File: src/rtl/dmem_arbiter.sv
// rtl/dmem_arbiter.sv - two-requester data-memory arbiter with starvation guard and lockable burst.
// Optional statistics counters are built when DMEM_ARB_STATS_EN is defined.
module dmem_arbiter #(
    parameter int ADDR_W   = 11,
    parameter int DATA_W   = 32,
    parameter int MAX_WAIT = 8
) (
    input  logic              clock,
    input  logic              reset_n,
    input  logic              req0,
    input  logic              we0,
    input  logic [ADDR_W-1:0] addr0,
    input  logic [DATA_W-1:0] wdata0,
    output logic              gnt0,
    output logic              stall0,
    output logic              rvalid0,
    output logic [DATA_W-1:0] rdata0,
    input  logic              req1,
    input  logic              we1,
    input  logic [ADDR_W-1:0] addr1,
    input  logic [DATA_W-1:0] wdata1,
    input  logic              lock1,
    output logic              gnt1,
    output logic              rvalid1,
    output logic [DATA_W-1:0] rdata1,
    output logic [ADDR_W-1:0] mem_addr,
    output logic [DATA_W-1:0] mem_wdata,
    output logic              mem_write,
    input  logic [DATA_W-1:0] mem_rdata
`ifdef DMEM_ARB_STATS_EN
    ,
    output logic [15:0]       stat_gnt0,
    output logic [15:0]       stat_gnt1,
    output logic [15:0]       stat_force
`endif
);

    typedef enum logic [1:0] {
        ST_PRIO  = 2'd0,
        ST_FORCE = 2'd1,
        ST_LOCK  = 2'd2
    } state_t;

    localparam logic [7:0] LP_MAX    = 8'(MAX_WAIT);
    localparam logic [7:0] LP_MAX_M1 = 8'(MAX_WAIT - 1);

    state_t     r_state;
    state_t     w_state_nxt;
    logic [7:0] r_wait_cnt;
    logic [7:0] w_wait_nxt;
    logic       w_gnt0;
    logic       w_gnt1;
    logic       r_rvalid0;
    logic       r_rvalid1;

    always_comb begin
        w_gnt0      = 1'b0;
        w_gnt1      = 1'b0;
        w_state_nxt = r_state;
        w_wait_nxt  = r_wait_cnt;
        case (r_state)
            ST_PRIO: begin
                w_gnt0 = req0;
                w_gnt1 = req1 & ~req0;
                if (w_gnt1) begin
                    w_wait_nxt = 8'd0;
                    if (lock1) begin
                        w_state_nxt = ST_LOCK;
                    end
                end else if (req1) begin
                    if (r_wait_cnt != LP_MAX) begin
                        w_wait_nxt = r_wait_cnt + 8'd1;
                    end
                    // Forcing one cycle early caps the wait at MAX_WAIT+1 cycles.
                    if (r_wait_cnt >= LP_MAX_M1) begin
                        w_state_nxt = ST_FORCE;
                    end
                end
            end
            ST_FORCE: begin
                w_gnt1     = req1;
                w_wait_nxt = 8'd0;
                w_state_nxt = (req1 & lock1) ? ST_LOCK : ST_PRIO;
            end
            ST_LOCK: begin
                w_gnt1     = req1;
                w_wait_nxt = 8'd0;
                if (!lock1) begin
                    w_state_nxt = ST_PRIO;
                end
            end
            default: begin
                w_state_nxt = ST_PRIO;
                w_wait_nxt  = 8'd0;
            end
        endcase
        // No access may start while reset is asserted.
        if (!reset_n) begin
            w_gnt0 = 1'b0;
            w_gnt1 = 1'b0;
        end
    end

    always_ff @(posedge clock) begin
        if (!reset_n) begin
            r_state    <= ST_PRIO;
            r_wait_cnt <= 8'd0;
            r_rvalid0  <= 1'b0;
            r_rvalid1  <= 1'b0;
        end else begin
            r_state    <= w_state_nxt;
            r_wait_cnt <= w_wait_nxt;
            r_rvalid0  <= w_gnt0 & ~we0;
            r_rvalid1  <= w_gnt1 & ~we1;
        end
    end

    assign gnt0      = w_gnt0;
    assign gnt1      = w_gnt1;
    assign stall0    = req0 & ~w_gnt0;
    assign mem_addr  = w_gnt1 ? addr1 : addr0;
    assign mem_wdata = w_gnt1 ? wdata1 : wdata0;
    assign mem_write = (w_gnt0 & we0) | (w_gnt1 & we1);
    assign rvalid0   = r_rvalid0;
    assign rvalid1   = r_rvalid1;
    assign rdata0    = r_rvalid0 ? mem_rdata : '0;
    assign rdata1    = r_rvalid1 ? mem_rdata : '0;

`ifdef DMEM_ARB_STATS_EN
    logic w_force_entry;
    assign w_force_entry = (r_state == ST_PRIO) && (w_state_nxt == ST_FORCE);

    always_ff @(posedge clock) begin
        if (!reset_n) begin
            stat_gnt0  <= 16'd0;
            stat_gnt1  <= 16'd0;
            stat_force <= 16'd0;
        end else begin
            if (w_gnt0 && (stat_gnt0 != 16'hFFFF)) begin
                stat_gnt0 <= stat_gnt0 + 16'd1;
            end
            if (w_gnt1 && (stat_gnt1 != 16'hFFFF)) begin
                stat_gnt1 <= stat_gnt1 + 16'd1;
            end
            if (w_force_entry && (stat_force != 16'hFFFF)) begin
                stat_force <= stat_force + 16'd1;
            end
        end
    end
`endif

endmodule
File: config.mk
export PLATFORM = ihp-sg13g2
export DESIGN_NAME = dmem_arbiter
export DESIGN_NICKNAME = d
export VERILOG_FILES = /design/src/rtl/dmem_arbiter.sv
export SDC_FILE = /design/constraint.sdc
export NUM_CORES = 1
export LEC_CHECK = 0
export BUFFER_PORTS_ARGS = -buffer_cell sg13g2_buf_4
export CORE_MARGIN = 35
export CORE_UTILIZATION = 31
export DETAILED_ROUTE_END_ITERATION = 10
export GPL_ROUTABILITY_DRIVEN = 0
export PLACE_DENSITY = 0.89
export SLEW_MARGIN = 40
export SYNTH_ARGS = -nofsm -noshare
export SYNTH_HDL_FRONTEND = slang
export SYNTH_SLANG_ARGS = --single-unit
File: constraint.sdc
create_clock -name clock -period 1.3 [get_ports clock]
set_input_delay 0.39 -clock clock [delete_from_list [all_inputs] [get_ports clock]]
set_output_delay 0.39 -clock clock [all_outputs]
set_load 0.01 [all_outputs]
File: ihp-sg13g2_excerpts/config.mk
# From ihp-sg13g2/config.mk (excerpt)
# The design's config.mk overrides what is set with ?=.
export DONT_USE_CELLS += \
sg13g2_lgcp_1 \
sg13g2_sighold \
sg13g2_slgcp_1 \
sg13g2_dfrbp_2
export IO_PLACER_V ?= Metal2
export IO_PLACER_H ?= Metal3
export MIN_ROUTING_LAYER    ?= Metal2
export MAX_ROUTING_LAYER    ?= Metal5
File: ihp-sg13g2_excerpts/tech.lef
# From ihp-sg13g2/lef/sg13g2_tech.lef (excerpt)
LAYER Metal1
  TYPE ROUTING ;
  DIRECTION HORIZONTAL ;
  PITCH 0.42 ;
  WIDTH 0.16 ;
END Metal1
LAYER Metal2
  TYPE ROUTING ;
  DIRECTION VERTICAL ;
  PITCH 0.48 ;
  WIDTH 0.20 ;
END Metal2
LAYER Metal3
  TYPE ROUTING ;
  DIRECTION HORIZONTAL ;
  PITCH 0.42 ;
  WIDTH 0.20 ;
END Metal3
LAYER Metal4
  TYPE ROUTING ;
  DIRECTION VERTICAL ;
  PITCH 0.48 ;
  WIDTH 0.20 ;
END Metal4
LAYER Metal5
  TYPE ROUTING ;
  DIRECTION HORIZONTAL ;
  PITCH 0.42 ;
  WIDTH 0.20 ;
END Metal5
# From ihp-sg13g2/lef/sg13g2_stdcell.lef (excerpt)
SITE CoreSite
  CLASS CORE ;
  SIZE 0.48 BY 3.78 ;
END CoreSite
File: ihp-sg13g2_excerpts/setRC.tcl
# From ihp-sg13g2/setRC.tcl (excerpt)
# kohm/um and pF/um, for estimates until the routed wires are extracted.
set_layer_rc -layer Metal2 -resistance 2.53519E-03 -capacitance 1.69121E-04
set_layer_rc -layer Metal3 -resistance 1.54329E-03 -capacitance 1.82832E-04
set_layer_rc -layer Metal4 -resistance 6.31424E-04 -capacitance 1.66454E-04
set_layer_rc -layer Metal5 -resistance 6.84051E-04 -capacitance 8.57431E-05
set_wire_rc -signal -resistance 2.07259E-03 -capacitance 1.73072E-04
set_wire_rc -clock -resistance 2.48603E-03 -capacitance 1.44812E-04
File: ihp-sg13g2_excerpts/cells.lib
/* Parts of the Liberty data used for synthesis and timing (excerpt, values as in the source). It
   holds, for a selection of cell families, the type with the most total area after synthesis. It
   also covers part of the worst setup path after layout. Some of that path's arcs have their delay
   table, in full. Of an arc's conditions, only those that set its delay on the path are kept. Other
   cells, attributes and tables are omitted. */
/* ihp-sg13g2/lib/sg13g2_stdcell_typ_1p20V_25C.lib */
library (sg13g2_stdcell_typ_1p20V_25C) {
  delay_model : table_lookup;
  capacitive_load_unit (1,pf);
  leakage_power_unit : "1pW";
  time_unit : "1ns";
  voltage_unit : "1V";
  nom_temperature : 25;
  nom_voltage : 1.2;
  operating_conditions (sg13g2_stdcell_typ_1p20V_25C) {
    process : 1;
    temperature : 25;
    voltage : 1.2;
  }
  lu_table_template (TIMING_DELAY_7x7ds1) {
    variable_1 : input_net_transition;
    variable_2 : total_output_net_capacitance;
  }
  cell (sg13g2_and2_1) {
    area : 9.072;
    cell_leakage_power : 137.61;
    pin (X) {
      direction : "output";
      function : "(A*B)";
      max_capacitance : 0.3;
    }
    pin (A) {
      direction : "input";
      capacitance : 0.00254256;
    }
    pin (B) {
      direction : "input";
      capacitance : 0.00253612;
    }
  }
  cell (sg13g2_buf_8) {
    area : 23.5872;
    pin (X) {
      direction : "output";
      function : "A";
      max_capacitance : 2.4;
      timing () {
        related_pin : "A";
        timing_sense : positive_unate;
        timing_type : combinational;
        cell_fall (TIMING_DELAY_7x7ds1) {
          index_1 ("0.0186, 0.0966, 0.174, 0.3294, 0.6408, 1.263, 2.5074");
          index_2 ("0.001, 0.1872, 0.312, 0.5184, 0.864, 1.44, 2.4");
          values ( \
            "0.0630408, 0.128584, 0.164302, 0.222447, 0.319423, 0.480942, 0.749679", \
            "0.100198, 0.166951, 0.202729, 0.260967, 0.357986, 0.519298, 0.787991", \
            "0.124937, 0.193854, 0.229647, 0.287936, 0.384826, 0.546217, 0.814808", \
            "0.160674, 0.234479, 0.270332, 0.328381, 0.425315, 0.58644, 0.855168", \
            "0.209615, 0.292884, 0.329405, 0.386781, 0.483137, 0.643491, 0.912004", \
            "0.270826, 0.368124, 0.405768, 0.465241, 0.5607, 0.720198, 0.98756", \
            "0.347584, 0.465706, 0.509064, 0.569767, 0.666411, 0.82741, 1.09411" \
          );
        }
      }
    }
    pin (A) {
      direction : "input";
      capacitance : 0.00856578;
    }
  }
  cell (sg13g2_dfrbpq_1) {
    area : 48.9888;
    cell_leakage_power : 510.516;
    pin (Q) {
      direction : "output";
      function : "IQ";
      max_capacitance : 0.3;
    }
    pin (CLK) {
      direction : "input";
      capacitance : 0.00276968;
    }
    pin (D) {
      direction : "input";
      capacitance : 0.00141962;
    }
    pin (RESET_B) {
      direction : "input";
      capacitance : 0.00508666;
    }
    ff (IQ,IQN) {
      clear : "RESET_B'";
      clocked_on : "CLK";
      next_state : "D";
    }
  }
  cell (sg13g2_mux2_1) {
    area : 18.144;
    cell_leakage_power : 246.339;
    pin (X) {
      direction : "output";
      function : "(!S*A0)+(S*A1)";
      max_capacitance : 0.3;
      timing () {
        related_pin : "S";
        timing_sense : negative_unate;
        timing_type : combinational;
        when : "(A0 * !A1)";
        cell_rise (TIMING_DELAY_7x7ds1) {
          index_1 ("0.0186, 0.0966, 0.174, 0.3294, 0.6408, 1.263, 2.5074");
          index_2 ("0.001, 0.0234, 0.039, 0.0648, 0.108, 0.18, 0.3");
          values ( \
            "0.115562, 0.184804, 0.228487, 0.300162, 0.420002, 0.619189, 0.950864", \
            "0.148863, 0.218209, 0.261906, 0.333675, 0.453421, 0.652689, 0.984593", \
            "0.169573, 0.238893, 0.282511, 0.354227, 0.473924, 0.673092, 1.00505", \
            "0.198968, 0.268352, 0.312032, 0.383808, 0.503451, 0.702602, 1.03451", \
            "0.239616, 0.309238, 0.352924, 0.424786, 0.544443, 0.743686, 1.07545", \
            "0.291374, 0.361519, 0.405289, 0.477068, 0.596893, 0.796155, 1.12786", \
            "0.354329, 0.426147, 0.46997, 0.541779, 0.661602, 0.861093, 1.19323" \
          );
        }
      }
    }
    pin (A0) {
      direction : "input";
      capacitance : 0.00278055;
    }
    pin (A1) {
      direction : "input";
      capacitance : 0.00288461;
    }
    pin (S) {
      direction : "input";
      capacitance : 0.00505031;
    }
  }
  cell (sg13g2_nand2_2) {
    area : 10.8864;
    pin (Y) {
      direction : "output";
      function : "!(A*B)";
      max_capacitance : 0.6;
      timing () {
        related_pin : "A";
        timing_sense : negative_unate;
        timing_type : combinational;
        cell_rise (TIMING_DELAY_7x7ds1) {
          index_1 ("0.0186, 0.0966, 0.174, 0.3294, 0.6408, 1.263, 2.5074");
          index_2 ("0.001, 0.0468, 0.078, 0.1296, 0.216, 0.36, 0.6");
          values ( \
            "0.0204448, 0.0866931, 0.130066, 0.201709, 0.321519, 0.521535, 0.854174", \
            "0.0389719, 0.129352, 0.17423, 0.246253, 0.366263, 0.566894, 0.898911", \
            "0.0479238, 0.162963, 0.213153, 0.287989, 0.408361, 0.608127, 0.94122", \
            "0.0586559, 0.215349, 0.278572, 0.365618, 0.493871, 0.696396, 1.0294", \
            "0.0700427, 0.290943, 0.376267, 0.490198, 0.644725, 0.866484, 1.20814", \
            "0.0791267, 0.387389, 0.510154, 0.665455, 0.870482, 1.14542, 1.53377", \
            "0.0791996, 0.503868, 0.678895, 0.90381, 1.19155, 1.56492, 2.05927" \
          );
        }
      }
    }
    pin (A) {
      direction : "input";
      capacitance : 0.00559162;
    }
    pin (B) {
      direction : "input";
      capacitance : 0.00571313;
    }
  }
}
# == Word-level counts from Yosys, hierarchy flattened ==
# Index checks and enable logic that the tools add are counted.
# Widths: inputs -> output; s select.
# word_totals
out_inout_bits,113
in_bits,125
regBits,12
elab_cells,47
# op_classes
addsub,1
eq_ne,7
n_bitwise,14
order_cmp,1
muxes,15
n_reduce_logical,5
# op_table
op,n
$mux 32,3
$mux 2,6
$mux 11,1
$ne 3x3->1 const B,3
$add 8x1->8 const B,1
$ge 8x3->1 const B,1
$ne 8x4->1 const B,1
$and 1x1->1,7
$not 1->1,6
$pmux 2 s3,1
$reduce_and 4->1,1
$mux 1,3
$reduce_or 3->1,1
$eq 2x1->1 const B,1
$eq 2x2->1 const B,1
$logic_not 2->1,1
$ne 2x2->1 const B,1
$pmux 1 s2,1
$reduce_and 2->1,1
$reduce_or 2->1,1
$or 1x1->1,1

# == Depth between registers and ports, before layout ==
# depth
word_depth,6
ltp_mapped,6
ltp_nobuf,4

# == Least setup slack after synthesis ==
# OpenSTA, ideal clock, no wires.
# synth_path
kind,input port to output port
start,input port req0
end,output port mem_addr[4]
arrival_ns,0.929
required_time_ns,0.910
setup_slack_ns,-0.019
path_buffers,2
cell_stages,5
path_cell_list,nand2_2 > nand4_1 > buf_8 > buf_16 > mux2_1
# synth_between
elab_chain_len,5
# synth_rtl
item,line,source
from (decl),10,"input logic req0,"
$not 1->1,64,w_gnt1 = req1 & ~req0;
$and 1x1->1,64,
$pmux 1 s2,61,case (r_state)
$mux 1,98,if (!reset_n) begin
$mux 11,121,assign mem_addr = w_gnt1 ? addr1 : addr0;
to (decl),26,"output logic [ADDR_W-1:0] mem_addr,"
# No other way between the ends.

# == Worst setup path in the final report ==
# layout_path
start,input port req0
end,output port mem_wdata[20]
# layout_between
elab_chain_len,5
# layout_rtl
item,line,source
$not 1->1,64,
$and 1x1->1,64,
$pmux 1 s2,61,
$mux 1,98,
$mux 32,122,assign mem_wdata = w_gnt1 ? wdata1 : wdata0;
to (decl),27,"output logic [DATA_W-1:0] mem_wdata,"
# No other way between the ends.

# == Use of the excerpt's cells after synthesis ==
# synth_cells_by_type
lib_cell,n,area_um2
mux2_1,37,671.3
and2_1,67,607.8
dfrbpq_1,12,587.9
buf_8,1,23.6
nand2_2,2,21.8
types not in the excerpt (21),64,816.5
total,183,2728.9

# == Worst setup path after layout, arc by arc ==
# Extracted parasitics: loads include the wires, and delays are computed at the effective capacitance, not at the whole load.
# layout_path_start
kind,input port to output port
input_arrival_ns,0.3900
# layout_arcs
lib_cell,pins,edges,wire_delay_in_ns,input_transition_ns,fanout,load_cap_pF,arc_delay_ns
buf_16,A -> X,fall -> fall,0.0007,0.0014,2,0.0154,0.0575
nand2_2,A -> Y,fall -> rise,0.0004,0.0183,1,0.0057,0.0271
nand4_1,D -> Y,rise -> fall,0.0000,0.0285,1,0.0059,0.1251
buf_4,A -> X,fall -> fall,0.0001,0.1028,3,0.0337,0.1245
buf_8,A -> X,fall -> fall,0.0006,0.0413,4,0.0476,0.0901
buf_8,A -> X,fall -> fall,0.0005,0.0327,8,0.0560,0.0888
mux2_1,S -> X,fall -> rise,0.0004,0.0355,1,0.0192,0.1789
buf_8,A -> X,rise -> rise,0.0005,0.0913,1,0.0222,0.0994
# layout_path_end
arrival_ns,1.1851
required_time_ns,0.9100
setup_slack_ns,-0.2751

==> metrics.md <==
| Metric | Value |
|---|---|
| Primary FF master, synth | `dfrbpq_1` |
| Final Skew | `0.000321 ns` |
| Max Cap Viol | `0` |
| Hold buffers post-CTS | `0` |
| Worst reg2reg path depth | `7` |
| Max Root-Sink Buffers | `2` |
| Final Max Slew Viols | `0` |
| Area of the multi-input gates | `approximately 0.0019 mm²` |
| Post-layout min period | `1.58 ns` |
| Final setup margin | `-0.275 ns` |
| Reg2reg setup slack | `~0.27 ns` |
| Worst stage delay on the critical path | `0.18 ns` |
| Outcome | `finished with violations` |
| Final core utilization | `79.8%` |
| Post-synth top area cell | `mux2_1` |
| Crit-path cells | `buf_16 -> nand2_2 -> nand4_1 -> buf_4 -> buf_8 -> buf_8 -> mux2_1 -> buf_8` |
| Core Box Area | `about 0.0085 mm²` |
| Post-synth top area share | `24.6%` |
| PD cells | `207 mW/mm²` |
| Fillers | `322` |
| Via count | `around 2300` |
| CTS Root Cell | `buf_4` |
| CP Capture Point | `mem_wdata[20]` |
| Die Wd | `164 µm` |
| TritonCTS buffer count | `3` |
| VDD IR-drop max | `4050 µV` |
| Post-route cell area | `0.00678 mm²` |
| Total track usage | `between 8 and 9%` |
| Worst setup SP type | `primary input` |
| Setup Crit Path Kind | `primary input to output pin` |
| TritonCTS clock tree | `built` |
| Tcrit/Tclk final | `121%` |
| Residual DRC | `0` |
| Worst setup startpoint | `req0` |
| Critical path endpoint category | `output pin` |
| Worst min path class | `primary input to register` |
| Hold depth | `2` |
| N_diodes | `0` |
| Worst R2R Start | `r_state[1]` |
| I/O pin total | `238` |
| Global-route wire length before repair | `22400 µm` |
| Final net count | `585` |
| Pre-antenna DRT Iters | `4` |
| Failing checks | `setup timing` |
| Worst skew pair latency | `0.17 ns` |
| # clock sinks | `12` |
| Die Area | `about 0.027 mm²` |
| Yosys reg bits | `12` |
| N_taps | `0` |
| Synth warnings | `1` |
| Count of cell types in the netlist | `26` |
| Initial antenna violation count | `0` |
| Data required, critical path | `0.91 ns` |
| RSZ-0062 raised after global routing | `true` |
| Mapped Area | `roughly 0.0027 mm²` |
| Worst path bufs/invs | `5` |
| Synth cell count leaders | `67 x and2_1, 37 x mux2_1, 12 x dfrbpq_1` |
| Synthesized area per cell | `about 15 µm²` |
| Top post-synthesis cells by area | `mux2_1 25%, and2_1 22%, dfrbpq_1 22%, buf_16 6.6%, mux2_2 4.4%` |
| Slew margin rel. | `a little over nine tenths` |
| Max-fanout violation count | `0` |
| Routed WL per cell | `41.4 µm` |
| Pre-CTS setup slack | `-0.289 ns` |
| Final wirelength | `18900 µm` |
| Most common cell in the netlist | `and2_1` |
| Lkg Pwr | `205 nW` |
| Crit path top cell by count | `buf_8` |
| DPL Wire Length | `16500 µm` |
| Port Buf Inserts | `237` |
| Arr. time, crit path | `1.19 ns` |
| Initial Utilization | `32.1%` |
| Clock transition at path regs | `0.04 ns` |
| Area grow syn2layout | `148%` |
| Hold Vio Cnt, Final | `0` |
| WP depth | `8` |
| Largest net degree at the start of global routing | `9` |
| Critical path's slowest cell | `mux2_1` |
| Delay-heaviest family, CP | `buffers and inverters` |
| Starting DRT DRC Count | `179` |
| Vias in the first global route | `2198` |
| Placed Area | `0.00626 mm²` |
| Peak Freq | `0.635 GHz` |
| Antenna Violating Nets Remaining | `0` |
| DR vias/cell | `4.95` |
| # rows | `24` |
| Syn Inst Count | `183` |
| Share of layout cells above drive strength 1 | `58.5%` |
| Total power | `1.41 mW` |
| Final setup fails | `47` |
| Reg2reg end | `r_state[0]` |
| Crit Path Max Fanout | `8` |
| FF/Latch Area | `591 µm²` |
| # H-tree levels | `1` |
| Sequential area share after synthesis | `21.5%` |
| Worst Tran Pin Value | `around 0.16 ns` |
| Chip height | `164 µm` |
| Grt ovf | `0` |
==> cell families (layout without fill, tap and decap cells) <==
logic type      Yosys count  count (layout)  synth area share, %
compound gates            2               2                0.665
simple gates            102             102                 34.2
mux                      43              43                 29.0
other cells               1              12                0.266
buf+inv                  15             279                 10.0
xor+xnor                  8               8                 4.26
flops                    12              12                 21.5
==> layout make-up <==
type / instances / share of cell area, %
timing repair buffer: 274 / 61.7
sequential: 12 / 8.73
multi-input combinational: 155 / 27.5
clock buffer: 3 / 0.642
tie: 12 / 1.28
inverter: 2 / 0.187
==> sequential cells by signal, summed over array words and instances, names as in the netlist <==
register,flops
r_state,2
r_wait_cnt,8
rvalid0,1
rvalid1,1
==> worst min path at each step <==
stage            endpoint  slack [ns]        from
3_3_place_gp   r_state[1]        0.30  r_state[1]
5_1_grt           rvalid0        0.34         we0
3_5_place_dp   r_state[1]        0.31  r_state[1]
4_1_cts        r_state[1]        0.31  r_state[1]
6_report          rvalid1        0.35         we1
2_1_floorplan  r_state[1]        0.29  r_state[1]
==> through the flow <==
step	instances	TNS (ns)	hold WS, ns
after global placement	448	-11.07	0.302
after floorplan	194	0	0.286
after global routing	458	-12.47	0.342
final	458	-9.86	0.348
after detailed placement	448	-11.52	0.313
after CTS	453	-7.77	0.312
==> per-layer routing <==
metal | routed length, µm | global-route usage [%] | vias to the layer above | share of wire (%)
Metal5 | 0 | 0 | - | 0
Metal1 | - | - | 1157 | -
Metal4 | 341 | 0 | 0 | 1.8
Metal2 | 10500 | 21.0 | 1059 | 55
Metal3 | 8130 | 13.1 | 51 | 43
==> power breakdown <==
group,switching [mW],internal (mW),total (mW)
sequential,0.00729,0.508,0.516
combinational,0.237,0.493,0.731
clock,0.0744,0.0849,0.159
total,0.319,1.09,1.41
==> cells in the final DEF, fill, tap and decap left out, types with 5 or more instances in the layout <==
cell,n
buf_4,218
and2_1,65
mux2_1,37
buf_8,29
buf_1,23
tiehi,12
dfrbpq_1,10
nor2_1,9
mux2_2,6
xor2_1,6
nand2_1,5
==> repair_timing <==
item	4_1_cts	5_1_grt
setup endpoints to repair	45	54
pin swaps	2	3
resized for setup	9	38
setup buffers	3	6
Power figures use the tool's default switching activity.
